<file path="src/rtl/systolic_act_feeder.sv">
// Activation feeder for a weight-stationary systolic array.
// Skews vector lanes per row and drives the array-wide enable.
//
// Ports:
//   clk, rst_n        clock, async active-low reset
//   start, num_vecs   pass command, vector count latched on accept
//   in_valid/in_ready/in_data  activation vector handshake
//   arr_enable        array-global pipeline enable
//   act_row/act_row_vld  skewed left-edge lanes and real-element flags
//   busy, done        pass in progress, end-of-pass pulse
module systolic_act_feeder #(
  parameter int ARRAY_ROWS   = 4,
  parameter int ARRAY_COLS   = 4,
  parameter int DATA_WIDTH   = 8,
  parameter int SKEW_PER_ROW = 2,
  parameter int CNT_W        = 16
) (
  input  logic                             clk,
  input  logic                             rst_n,
  input  logic                             start,
  input  logic [CNT_W-1:0]                 num_vecs,
  input  logic                             in_valid,
  output logic                             in_ready,
  input  logic [ARRAY_ROWS*DATA_WIDTH-1:0] in_data,
  output logic                             arr_enable,
  output logic [ARRAY_ROWS*DATA_WIDTH-1:0] act_row,
  output logic [ARRAY_ROWS-1:0]            act_row_vld,
  output logic                             busy,
  output logic                             done
);

  localparam int DW = DATA_WIDTH;
  localparam int DRAIN_LEN =
    (ARRAY_ROWS - 1) * SKEW_PER_ROW + 2 * ARRAY_COLS;
  localparam int DRN_W =
    (DRAIN_LEN > 1) ? $clog2(DRAIN_LEN) : 1;

  typedef enum logic [1:0] {
    IDLE,
    STREAM,
    DRAIN
  } state_t;

  state_t           state_q, state_d;
  logic [CNT_W-1:0] vec_cnt_q, vec_cnt_d;
  logic [CNT_W-1:0] num_q, num_d;
  logic [DRN_W-1:0] drn_q, drn_d;
  logic             done_q, done_d;
  logic             xfer;
  logic             last_vec;

  assign last_vec = vec_cnt_q == num_q - CNT_W'(1);

  always_ff @(posedge clk or negedge rst_n) begin
    if (!rst_n) begin
      state_q   <= IDLE;
      vec_cnt_q <= '0;
      num_q     <= '0;
      drn_q     <= '0;
      done_q    <= 1'b0;
    end else begin
      state_q   <= state_d;
      vec_cnt_q <= vec_cnt_d;
      num_q     <= num_d;
      drn_q     <= drn_d;
      done_q    <= done_d;
    end
  end

  always_comb begin
    state_d    = state_q;
    vec_cnt_d  = vec_cnt_q;
    num_d      = num_q;
    drn_d      = drn_q;
    done_d     = 1'b0;
    in_ready   = 1'b0;
    arr_enable = 1'b0;
    xfer       = 1'b0;
    unique case (state_q)
      IDLE: begin
        if (start) begin
          if (num_vecs == '0) begin
            done_d = 1'b1;
          end else begin
            state_d   = STREAM;
            vec_cnt_d = '0;
            num_d     = num_vecs;
          end
        end
      end
      STREAM: begin
        in_ready = 1'b1;
        // A bubble freezes the whole array rather
        // than injecting a zero element.
        xfer       = in_valid;
        arr_enable = in_valid;
        if (in_valid) begin
          vec_cnt_d = vec_cnt_q + CNT_W'(1);
          if (last_vec) begin
            if (DRAIN_LEN == 0) begin
              state_d = IDLE;
              done_d  = 1'b1;
            end else begin
              state_d = DRAIN;
              drn_d   = DRN_W'(DRAIN_LEN - 1);
            end
          end
        end
      end
      DRAIN: begin
        arr_enable = 1'b1;
        if (drn_q == '0) begin
          state_d = IDLE;
          done_d  = 1'b1;
        end else begin
          drn_d = drn_q - DRN_W'(1);
        end
      end
      default: begin
        state_d = IDLE;
      end
    endcase
  end

  assign busy = state_q != IDLE;
  assign done = done_q;

  // Lane 0 feeds PE(0,0) directly; deeper rows
  // see the same gated value after r*SKEW enables.
  assign act_row[DW-1:0] = xfer ? in_data[DW-1:0] : '0;
  assign act_row_vld[0]  = xfer;

  for (genvar r = 1; r < ARRAY_ROWS; r++) begin : g_lane
    localparam int DEP = r * SKEW_PER_ROW;
    logic [DW-1:0] lane_in;
    assign lane_in = xfer ? in_data[r*DW +: DW] : '0;

    if (DEP == 0) begin : g_thru
      assign act_row[r*DW +: DW] = lane_in;
      assign act_row_vld[r]      = xfer;
    end else begin : g_sr
      logic [DW-1:0]  dq [DEP];
      logic [DEP-1:0] vq;

      always_ff @(posedge clk or negedge rst_n) begin
        if (!rst_n) begin
          for (int i = 0; i < DEP; i++) dq[i] <= '0;
          vq <= '0;
        end else if (arr_enable) begin
          dq[0] <= lane_in;
          vq[0] <= xfer;
          for (int i = 1; i < DEP; i++) begin
            dq[i] <= dq[i-1];
            vq[i] <= vq[i-1];
          end
        end
      end

      assign act_row[r*DW +: DW] = dq[DEP-1];
      assign act_row_vld[r]      = vq[DEP-1];
    end
  end

endmodule

</file>
<file path="config.mk">
export PLATFORM = ihp-sg13g2
export DESIGN_NAME = systolic_act_feeder
export DESIGN_NICKNAME = d
export VERILOG_FILES = /design/src/rtl/systolic_act_feeder.sv
export SDC_FILE = /design/constraint.sdc
export NUM_CORES = 1
export LEC_CHECK = 0
export ABC_AREA = 1
export BUFFER_PORTS_ARGS = -buffer_cell sg13g2_buf_2
export CORE_UTILIZATION = 51
export CTS_BUF_LIST = sg13g2_buf_16
export DETAILED_ROUTE_END_ITERATION = 16
export HOLD_SLACK_MARGIN = 0.1
export PLACE_DENSITY_LB_ADDON = 0.2
export REMOVE_ABC_BUFFERS = 1
export SYNTH_ARGS = -nofsm -noshare
export SYNTH_HDL_FRONTEND = slang
export SYNTH_SLANG_ARGS = --single-unit
</file>
<file path="constraint.sdc">
create_clock -name clk -period 1.7 [get_ports clk]
set_input_delay 0.17 -clock clk [delete_from_list [all_inputs] [get_ports clk]]
set_output_delay 0.17 -clock clk [all_outputs]
set_load 0.02 [all_outputs]
</file>
==> flow_metrics.env, run 1 <==
export IMPL_drv_slew=0
export IMPL_final_common_cell="dfrbpq_1"
export IMPL_worstSetupEndpointType="flip-flop"
export IMPL_final_core_util_pct=70.5
export IMPL_die_w_um=184
export IMPL_dieArea_um2=33900
export IMPL_rsz0062_at_grt="yes"
export IMPL_nWellTaps=0
export IMPL_fin_area_um2=15500
export IMPL_grt_pass1_vias=4954
export IMPL_drt_initial_drc_count=201
export IMPL_clk_latency_ns=0.29
export IMPL_fin_crit_sh_pct=104
export IMPL_dpl_cell_area_um2=12300
export IMPL_hold_viol=0
export IMPL_min_period_ns=1.77
export IMPL_ctsRootBufferMaster="buf_16"
export IMPL_setup_viol=4
export IMPL_start_util_pct=51.8
export IMPL_syn_cell_area_um2=11400
export IMPL_dp_hpwl_mm=13.8
export IMPL_place_gp_congestion=0.524
export IMPL_antenna_cells=0
export IMPL_core_um2=21900
export IMPL_setup_ws_ns=-0.0727
export IMPL_drv_cap=0
export IMPL_skew_ns=0.00614
export IMPL_start_kind="flip-flop"
export IMPL_ys_seq_elements=141
export IMPL_p_total_mw=14.6
export IMPL_n_fill_cell=929
export IMPL_ys_types=27
export IMPL_via_per_inst=5.71
export IMPL_synth_area_leaders="dfrbpq_1, mux2_1, nand2_1, o21ai_1, inv_1"
export IMPL_power_leakage_nw=552
export IMPL_wl_mm=19.8
export IMPL_syn_inst=598
export IMPL_cts_max_path_buffers=3
export IMPL_fmax_mhz=564
export IMPL_holdWs_ns=0.132
export IMPL_io_buffers=91
export IMPL_worst_slew_pin_slew_ns=0.233
export IMPL_clk_pin_slew_ns=0.02
export IMPL_synth_top_area_share_pct=60.8
export IMPL_drv_fanout=1
export IMPL_num_io_pins=92
export IMPL_layout_common_cells="dfrbpq_1, buf_2, nand2_1"
export IMPL_rows=39
export IMPL_drtPass1Iterations=6
export IMPL_hp_class="input pin to asynchronous set/reset pin"
export IMPL_powerDensity_nw_per_um2=942
export IMPL_ir_drop_v=0.0116
export IMPL_grt_antenna_before_repair=0
export IMPL_cts_max_level=5
export IMPL_yosysSeqAreaShare_pct=60.8
export IMPL_grt_max_degree=17
export IMPL_critPathKind="flip-flop to flip-flop"
export IMPL_num_vias=4687
export IMPL_remaining_drc_errors=0
export IMPL_fin_nets=862
export IMPL_ff2ff_setup_slack_ns=-0.07
export IMPL_drive_above_1_share_pct=21.4
export IMPL_wire_per_inst_um=24.1
export IMPL_yosysTopAreaCell="dfrbpq_1"
export IMPL_grt_pass1_wl_mm=32.0
export IMPL_grt_use_total_pct=8.13
export IMPL_cts_num_sinks=141
export IMPL_outcome="finished, violations left"
export IMPL_ant_nets=0
export IMPL_die_y_um=184
export IMPL_cts_tree="built"
export IMPL_crit_fanout=5
export IMPL_violations="fanout limit, setup timing"
export IMPL_gr_total_overflow=0
export IMPL_arrival_ns=1.94
export IMPL_max_slew_margin_pct=90.7
export IMPL_flow_area_growth_from_synthesis_pct=36.2
export IMPL_required_ns=1.86
export IMPL_yosysWarnings=1
export IMPL_avgSynthCellArea_um2=19.0
export IMPL_cts_inserted_buffers=49
[layer usage]
layer	vias up	track usage (%)	routed length, um
Metal1	2492	-	-
Metal5	-	0	0
Metal2	2111	21.7	11500
Metal4	0	0.358	534
Metal3	84	11.6	7710
[stage by stage]
step | worst slack, ns | TNS, ns | std cells
after floorplan | -2.90 | -297.84 | 550
after global placement | 0.0172 | 0 | 708
after detailed placement | -0.0864 | -0.148 | 708
after CTS | -0.0133 | -0.0351 | 814
after global routing | -0.280 | -1.48 | 821
final | -0.0727 | -0.240 | 821
[report_power, final]
part / internal, mW / switching [mW] / total, mW
sequential: 6.16 / 0.436 / 6.59
combinational: 1.20 / 1.16 / 2.36
clock: 4.19 / 1.42 / 5.61
total: 11.5 / 3.02 / 14.6
[logic make-up (layout without fill, tap and decap cells)]
logic type | Yosys count | after routing | synth area share, %
DFF | 141 | 141 | 60.8
muxes | 75 | 75 | 12.0
xor gates and xnor gates | 15 | 15 | 1.92
AOI/OAI and AO/OA | 71 | 71 | 5.75
buffers and inverters | 116 | 339 | 6.34
and+or+nand+nor | 180 | 180 | 13.2
[repair_timing]
item / CTS / global route
hold endpoints to repair: 40 / 0
hold buffers: 40 / 0
setup buffers: 4 / 8
pin swaps: 2 / 9
gates resized for setup: 5 / 14
endpoints found under the setup margin: 4 / 22
[critical path: stages, from the launching register on]
cell	delay [ns]
dfrbpq_2	0.18
nor2_2	0.08
nand3_1	0.13
nor3_2	0.14
nand3_1	0.15
buf_1	0.11
nor2_2	0.05
nand3_1	0.09
nand2_1	0.06
nand3_1	0.07
nand2_1	0.04
nand3_1	0.10
nor2b_2	0.07
nand4_1	0.10
buf_2	0.13
nand2_2	0.05
nand2_1	0.06
nand2_1	0.03
[flip-flops by register name (all words and copies together) (netlist names)]
name and flops:
state_q 2, drn_q 4, num_q 16, g_lane.g_sr.vq 6
act_row 24, g_lane.g_sr.dq 72, done 1, vec_cnt_q 16
[cells in the mapped netlist, drive strengths merged]
cell	n
dfrbpq	141
nand2	90
mux2	75
inv	68
o21ai	52
buf	48
nor2	29
nand3	23
a21oi	18
xnor2	12
nor2b	9
nand4	8
nor3	8
nor4	5
nand2b	3
nand3b	3
xor2	3
a21o	1
and2	1
and3	1
[area by class of cell]
class	instances	area, um2	area share [%]
Sequential cell	141	6910	44.7
Inverter	68	372	2.40
Clock inverter	13	70.8	0.458
Clock buffer	49	2220	14.4
Timing Repair Buffer	209	2070	13.4
Multi-Input combinational cell	341	3820	24.7
[worst paths after layout]
path | from | cells past startpoint | endpoint
min | rst_n | 1 | g_lane[2].g_sr.vq[1]
min reg2reg | g_lane[3].g_sr.dq[40] | 2 | g_lane[3].g_sr.dq[40]
max | num_q[0] | 17 | drn_q[1]
max in group asynchronous | rst_n | 3 | g_lane[3].g_sr.vq[5]
max reg2reg | num_q[0] | 17 | drn_q[1]
min in group clk | start | 3 | done
Power figures use the tool's default switching activity.
==> run 2: changes to the inputs <==
BUFFER_PORTS_ARGS = default   (was -buffer_cell sg13g2_buf_2)
CORE_UTILIZATION = 55   (was 51)
DONT_BUFFER_PORTS = 1   (was default)
==> run 2 against run 1 <==
The run still ends with fanout limit, setup timing unresolved; highest routed layer unchanged; global-route usage rose by 0.085 points; count of clock-buffer cells in the layout unchanged; flip-flop and latch count unchanged; combinational power fell by 18%; total power is 1.5% lower.
==> flow_metrics.env, run 2 (synthesized netlist as in run 1, its figures left out) <==
export IMPL_n_fill_cell=766
export IMPL_wl_metal3_mm=8.01
export IMPL_wire_per_inst_um=27.2
export IMPL_violations="fanout limit, setup timing"
export IMPL_io_buffers=0
export IMPL_crit_start="num_q[1]"
export IMPL_wl_mm=19.3
export IMPL_clk_latency_ns=0.28
export IMPL_rr_worst_depth=15
export IMPL_largest_register_ffs=72
export IMPL_powerDensity_nw_per_um2=986
export IMPL_rsz0062_at_grt="yes"
export IMPL_start_kind="flip-flop"
export IMPL_worstSetupEndpointType="flip-flop"
export IMPL_ir_drop_v=0.00770
export IMPL_dieArea_um2=31900
export IMPL_drive_above_1_share_pct=12.4
export IMPL_skew_ns=0.00533
export IMPL_flow_area_growth_from_synthesis_pct=28.1
export IMPL_final_cells=712
export IMPL_nWellTaps=0
export IMPL_drt_initial_drc_count=208
export IMPL_die_w_um=179
export IMPL_min_period_ns=1.73
export IMPL_grt_antenna_before_repair=0
export IMPL_drv_cap=0
export IMPL_via_per_inst=5.97
export IMPL_rows=37
export IMPL_worst_slew_pin_slew_ns=0.312
export IMPL_remaining_drc_errors=0
export IMPL_layout_common_cells="dfrbpq_1, nand2_1, inv_1"
export IMPL_max_slew_margin_pct=87.6
export IMPL_cts_tree="built"
export IMPL_crit_reg2reg_launch="num_q[1]"
export IMPL_outcome="finished, violations left"
export IMPL_antenna_cells=0
export IMPL_critPathKind="flip-flop to flip-flop"
export IMPL_cts_max_path_buffers=3
export IMPL_setup_tns_final_ns=-0.0896
export IMPL_metal2_length_mm=11.0
export IMPL_grt_pass1_vias=4465
export IMPL_cts_max_level=5
export IMPL_num_vias=4254
export IMPL_clk_pin_slew_ns=0.02
export IMPL_num_io_pins=92
export IMPL_drv_slew=0
export IMPL_regMostFlops="g_lane.g_sr.dq"
export IMPL_ff2ff_setup_slack_ns=-0.03
export IMPL_drtPass1Iterations=4
export IMPL_core_um2=20000
export IMPL_start_util_pct=56.8
export IMPL_ant_nets=0
export IMPL_power_leakage_nw=492
export IMPL_place_gp_congestion=0.513
export IMPL_final_common_cell="dfrbpq_1"
export IMPL_grt_pass1_wl_mm=30.3
export IMPL_gr_total_overflow=0
export IMPL_cts_num_sinks=141
export IMPL_place_inst=593
export IMPL_hold_viol=0
export IMPL_r2r_end="drn_q[0]"
export IMPL_crit_path_end="drn_q[0]"
export IMPL_setup_viol=4
export IMPL_final_core_util_pct=72.7
export IMPL_fin_nets=753
export IMPL_wl_metal4_um=341
export IMPL_fin_crit_sh_pct=102
export IMPL_dp_hpwl_mm=12.1
export IMPL_die_y_um=179
export IMPL_crit_fanout=5
export IMPL_hp_class="input pin to asynchronous set/reset pin"
export IMPL_grt_max_degree=120
export IMPL_drv_fanout=2
export IMPL_multiInputGateArea_um2=3800
export IMPL_grt_use_total_pct=8.21
export IMPL_required_ns=1.86
export IMPL_seqCellArea_um2=6910
export IMPL_cts_inserted_buffers=49
export IMPL_arrival_ns=1.89
export IMPL_fmax_mhz=578
export IMPL_ctsRootBufferMaster="buf_16"
export IMPL_setup_ws_ns=-0.0309
run 2: cell types whose count changed in the layout (fill, tap and decap cells not counted), sizes merged:
cell and delta:
buf -115, dlygate4sd3 +6
run 2: how the worst min path moves through the flow:
stage	start	endpoint	slack, ns	cells past startpoint
floorplan	rst_n	act_row[10]	0.27	0
global placement	num_vecs[6]	num_q[6]	0.27	2
detailed placement	num_vecs[13]	num_q[13]	0.27	2
CTS	rst_n	g_lane[3].g_sr.vq[4]	0.11	0
global route	rst_n	g_lane[1].g_sr.dq[9]	0.08	0
finish	rst_n	act_row[8]	0.02	0
run 2: metal layers:
| layer | GRT usage [%] | up-vias | part of all wire (%) |
|---|---|---|---|
| Metal1 | - | 2280 | - |
| Metal2 | 21.6 | 1910 | 57 |
| Metal3 | 12.2 | 64 | 41 |
| Metal4 | 0.0707 | 0 | 1.8 |
| Metal5 | 0 | - | 0 |
run 2: power by group:
group / switching [mW] / internal [mW]
clock: 1.43 / 4.19
combinational: 0.911 / 1.02
sequential: 0.634 / 6.16
total: 2.98 / 11.4
run 2: per-stage QoR:
step / power, mW / instance area, um2 / hold slack [ns] / setup slack, ns
3_5_place_dp: 8.58 / 11300 / 0.274 / -0.0425
4_1_cts: 14.4 / 14400 / 0.113 / -0.00828
2_1_floorplan: 8.33 / 11000 / 0.267 / -2.90
3_3_place_gp: 8.48 / 11300 / 0.273 / 0.00297
6_report: 14.3 / 14500 / 0.0221 / -0.0309
5_1_grt: 14.9 / 14500 / 0.0791 / -0.232
run 2: area by class of cell:
type,instances,area share [%]
clock buffer,49,15.3
clock inverter,13,0.486
inverter,68,2.61
multi-input combinational,341,26.1
sequential,141,47.5
timing repair buffer,100,8.02
run 2: what timing repair did:
| item | 4_1_cts | 5_1_grt |
|---|---|---|
| endpoints found under the setup margin | 5 | 11 |
| setup buffers | 4 | 4 |
| pin swaps | 3 | 5 |
| endpoints found under the hold margin | 62 | 10 |
| resized for setup | 8 | 19 |
| hold buffers | 44 | 2 |
run 2: critical path: stages (launching register included):
cell and delay [ns]:
dfrbpq_1 0.18, nor2_2 0.09, nand4_1 0.15, nor3_2 0.13, nand4_1 0.17, nor3_2 0.16, buf_1 0.12, nand4_1 0.09
nand2_1 0.07, nand2_2 0.05, nand2_2 0.04, nand4_1 0.11, buf_2 0.13, nand2_2 0.05, nand2_1 0.05, nand2_1 0.04
==> run 3: changes to the inputs <==
SKIP_LAST_GASP = 1   (was default)
==> run 3 against run 2 <==
The flow still finishes with violations (fanout limit, setup timing); total power about the same; hold slack got worse by 0.00094 ns; flip-flop and latch count unchanged; non-clock buffer count unchanged; routed wire length about the same; clock power about the same; global-route usage about the same; largest power group unchanged; combinational power about the same; die area unchanged.
==> flow_metrics.env, run 3 (synthesized netlist as in run 1, its figures left out) <==
export IMPL_critPathKind="flip-flop to flip-flop"
export IMPL_arrival_ns=1.89
export IMPL_crit_fanout=5
export IMPL_flow_area_growth_from_synthesis_pct=27.9
export IMPL_post_place_ws_ns=-0.0425
export IMPL_drt_initial_drc_count=201
export IMPL_powerDensity_nw_per_um2=987
export IMPL_fmax_mhz=578
export IMPL_worst_slew_pin_slew_ns=0.324
export IMPL_grt_use_total_pct=8.21
export IMPL_regMostFlops="g_lane.g_sr.dq"
export IMPL_violations="fanout limit, setup timing"
export IMPL_rows=37
export IMPL_required_ns=1.86
export IMPL_wire_per_inst_um=27.1
export IMPL_num_io_pins=92
export IMPL_cts_max_path_buffers=3
export IMPL_dieArea_um2=31900
export IMPL_num_vias=4261
export IMPL_final_core_util_pct=72.6
export IMPL_clk_latency_ns=0.28
export IMPL_holdWs_ns=0.0212
export IMPL_ant_nets=0
export IMPL_drtPass1Iterations=4
export IMPL_ff2ff_setup_slack_ns=-0.03
export IMPL_rsz0062_at_grt="yes"
export IMPL_start_util_pct=56.8
export IMPL_clk_pin_slew_ns=0.02
export IMPL_drive_above_1_share_pct=11.9
export IMPL_worstSetupEndpointType="flip-flop"
export IMPL_grt_antenna_before_repair=0
export IMPL_remaining_drc_errors=0
export IMPL_via_per_inst=5.98
export IMPL_skew_ns=0.00539
export IMPL_setup_viol=4
export IMPL_drv_cap=0
export IMPL_multiInputGateArea_um2=3800
export IMPL_fin_crit_sh_pct=102
export IMPL_nWellTaps=0
export IMPL_fin_nets=753
export IMPL_ir_drop_v=0.00770
export IMPL_io_buffers=0
export IMPL_min_period_ns=1.73
export IMPL_grt_max_degree=120
export IMPL_place_gp_congestion=0.513
export IMPL_place_inst=593
export IMPL_outcome="finished, violations left"
export IMPL_drv_slew=0
export IMPL_cts_num_sinks=141
export IMPL_power_leakage_nw=493
export IMPL_final_cells=712
export IMPL_wl_mm=19.3
export IMPL_start_kind="flip-flop"
export IMPL_r2r_end="drn_q[2]"
export IMPL_setup_ws_ns=-0.0305
export IMPL_layout_common_cells="dfrbpq_1, nand2_1, inv_1"
export IMPL_cts_inserted_buffers=49
export IMPL_n_fill_cell=767
export IMPL_hold_viol=0
export IMPL_max_slew_margin_pct=87.1
export IMPL_antenna_cells=0
export IMPL_rr_worst_depth=15
export IMPL_setup_tns_final_ns=-0.0865
export IMPL_ctsRootBufferMaster="buf_16"
export IMPL_die_w_um=179
export IMPL_dp_hpwl_mm=12.1
export IMPL_cts_tree="built"
export IMPL_seqCellArea_um2=6910
export IMPL_final_common_cell="dfrbpq_1"
export IMPL_crit_reg2reg_launch="num_q[1]"
export IMPL_largest_register_ffs=72
export IMPL_drv_fanout=2
export IMPL_hp_class="input pin to asynchronous set/reset pin"
export IMPL_p_total_mw=14.3
export IMPL_gr_total_overflow=0
export IMPL_grt_pass1_vias=4458
export IMPL_grt_pass1_wl_mm=30.3
export IMPL_cts_max_level=5
export IMPL_core_um2=20000
export IMPL_dpl_cell_area_um2=11300
export IMPL_fin_area_um2=14500
export IMPL_die_y_um=179
run 3: worst max-delay path by stage:
stage	start	slack, ns	to	cells past startpoint
2_1_floorplan	state_q[0]	-2.90	arr_enable	6
3_3_place_gp	num_q[1]	0.003	drn_q[2]	15
3_5_place_dp	num_q[1]	-0.04	drn_q[0]	15
4_1_cts	num_q[1]	-0.01	drn_q[0]	15
5_1_grt	num_q[1]	-0.23	drn_q[2]	15
6_report	num_q[1]	-0.03	drn_q[2]	15
run 3: cell type report:
class | instances | area share [%]
Clock inverter | 13 | 0.487
Multi-Input combinational cell | 341 | 26.1
Clock buffer | 49 | 15.3
Inverter | 68 | 2.60
Sequential cell | 141 | 47.6
Timing Repair Buffer | 100 | 7.92
run 3: timing repair:
| action | 4_1_cts | 5_1_grt |
|---|---|---|
| hold buffers | 44 | 2 |
| pin swaps | 3 | 5 |
| endpoints found under the hold margin | 62 | 10 |
| gates resized for setup | 7 | 15 |
| endpoints found under the setup margin | 5 | 11 |
| setup buffers | 4 | 4 |
run 3: layer usage:
| metal | GRT usage [%] | wire length (um) | up-vias |
|---|---|---|---|
| Metal1 | - | - | 2277 |
| Metal2 | 21.6 | 10900 | 1922 |
| Metal3 | 12.2 | 8060 | 62 |
| Metal4 | 0.0707 | 336 | 0 |
| Metal5 | 0 | 0 | - |
run 3: power breakdown:
| group | internal (mW) | total (mW) | switching (mW) |
|---|---|---|---|
| logic | 1.01 | 1.92 | 0.911 |
| registers | 6.16 | 6.79 | 0.633 |
| clock network | 4.19 | 5.63 | 1.43 |
| total | 11.4 | 14.3 | 2.98 |
run 3: critical path: stages, from the launching register on:
cell	delay (ns)
dfrbpq_1	0.18
nor2_2	0.09
nand4_1	0.15
nor3_2	0.13
nand4_1	0.17
nor3_2	0.16
buf_1	0.12
nand4_1	0.09
nand2_1	0.07
nand2_2	0.05
nand2_2	0.04
nand4_1	0.11
buf_2	0.13
nand2_2	0.05
nand2_1	0.06
nand2_1	0.04
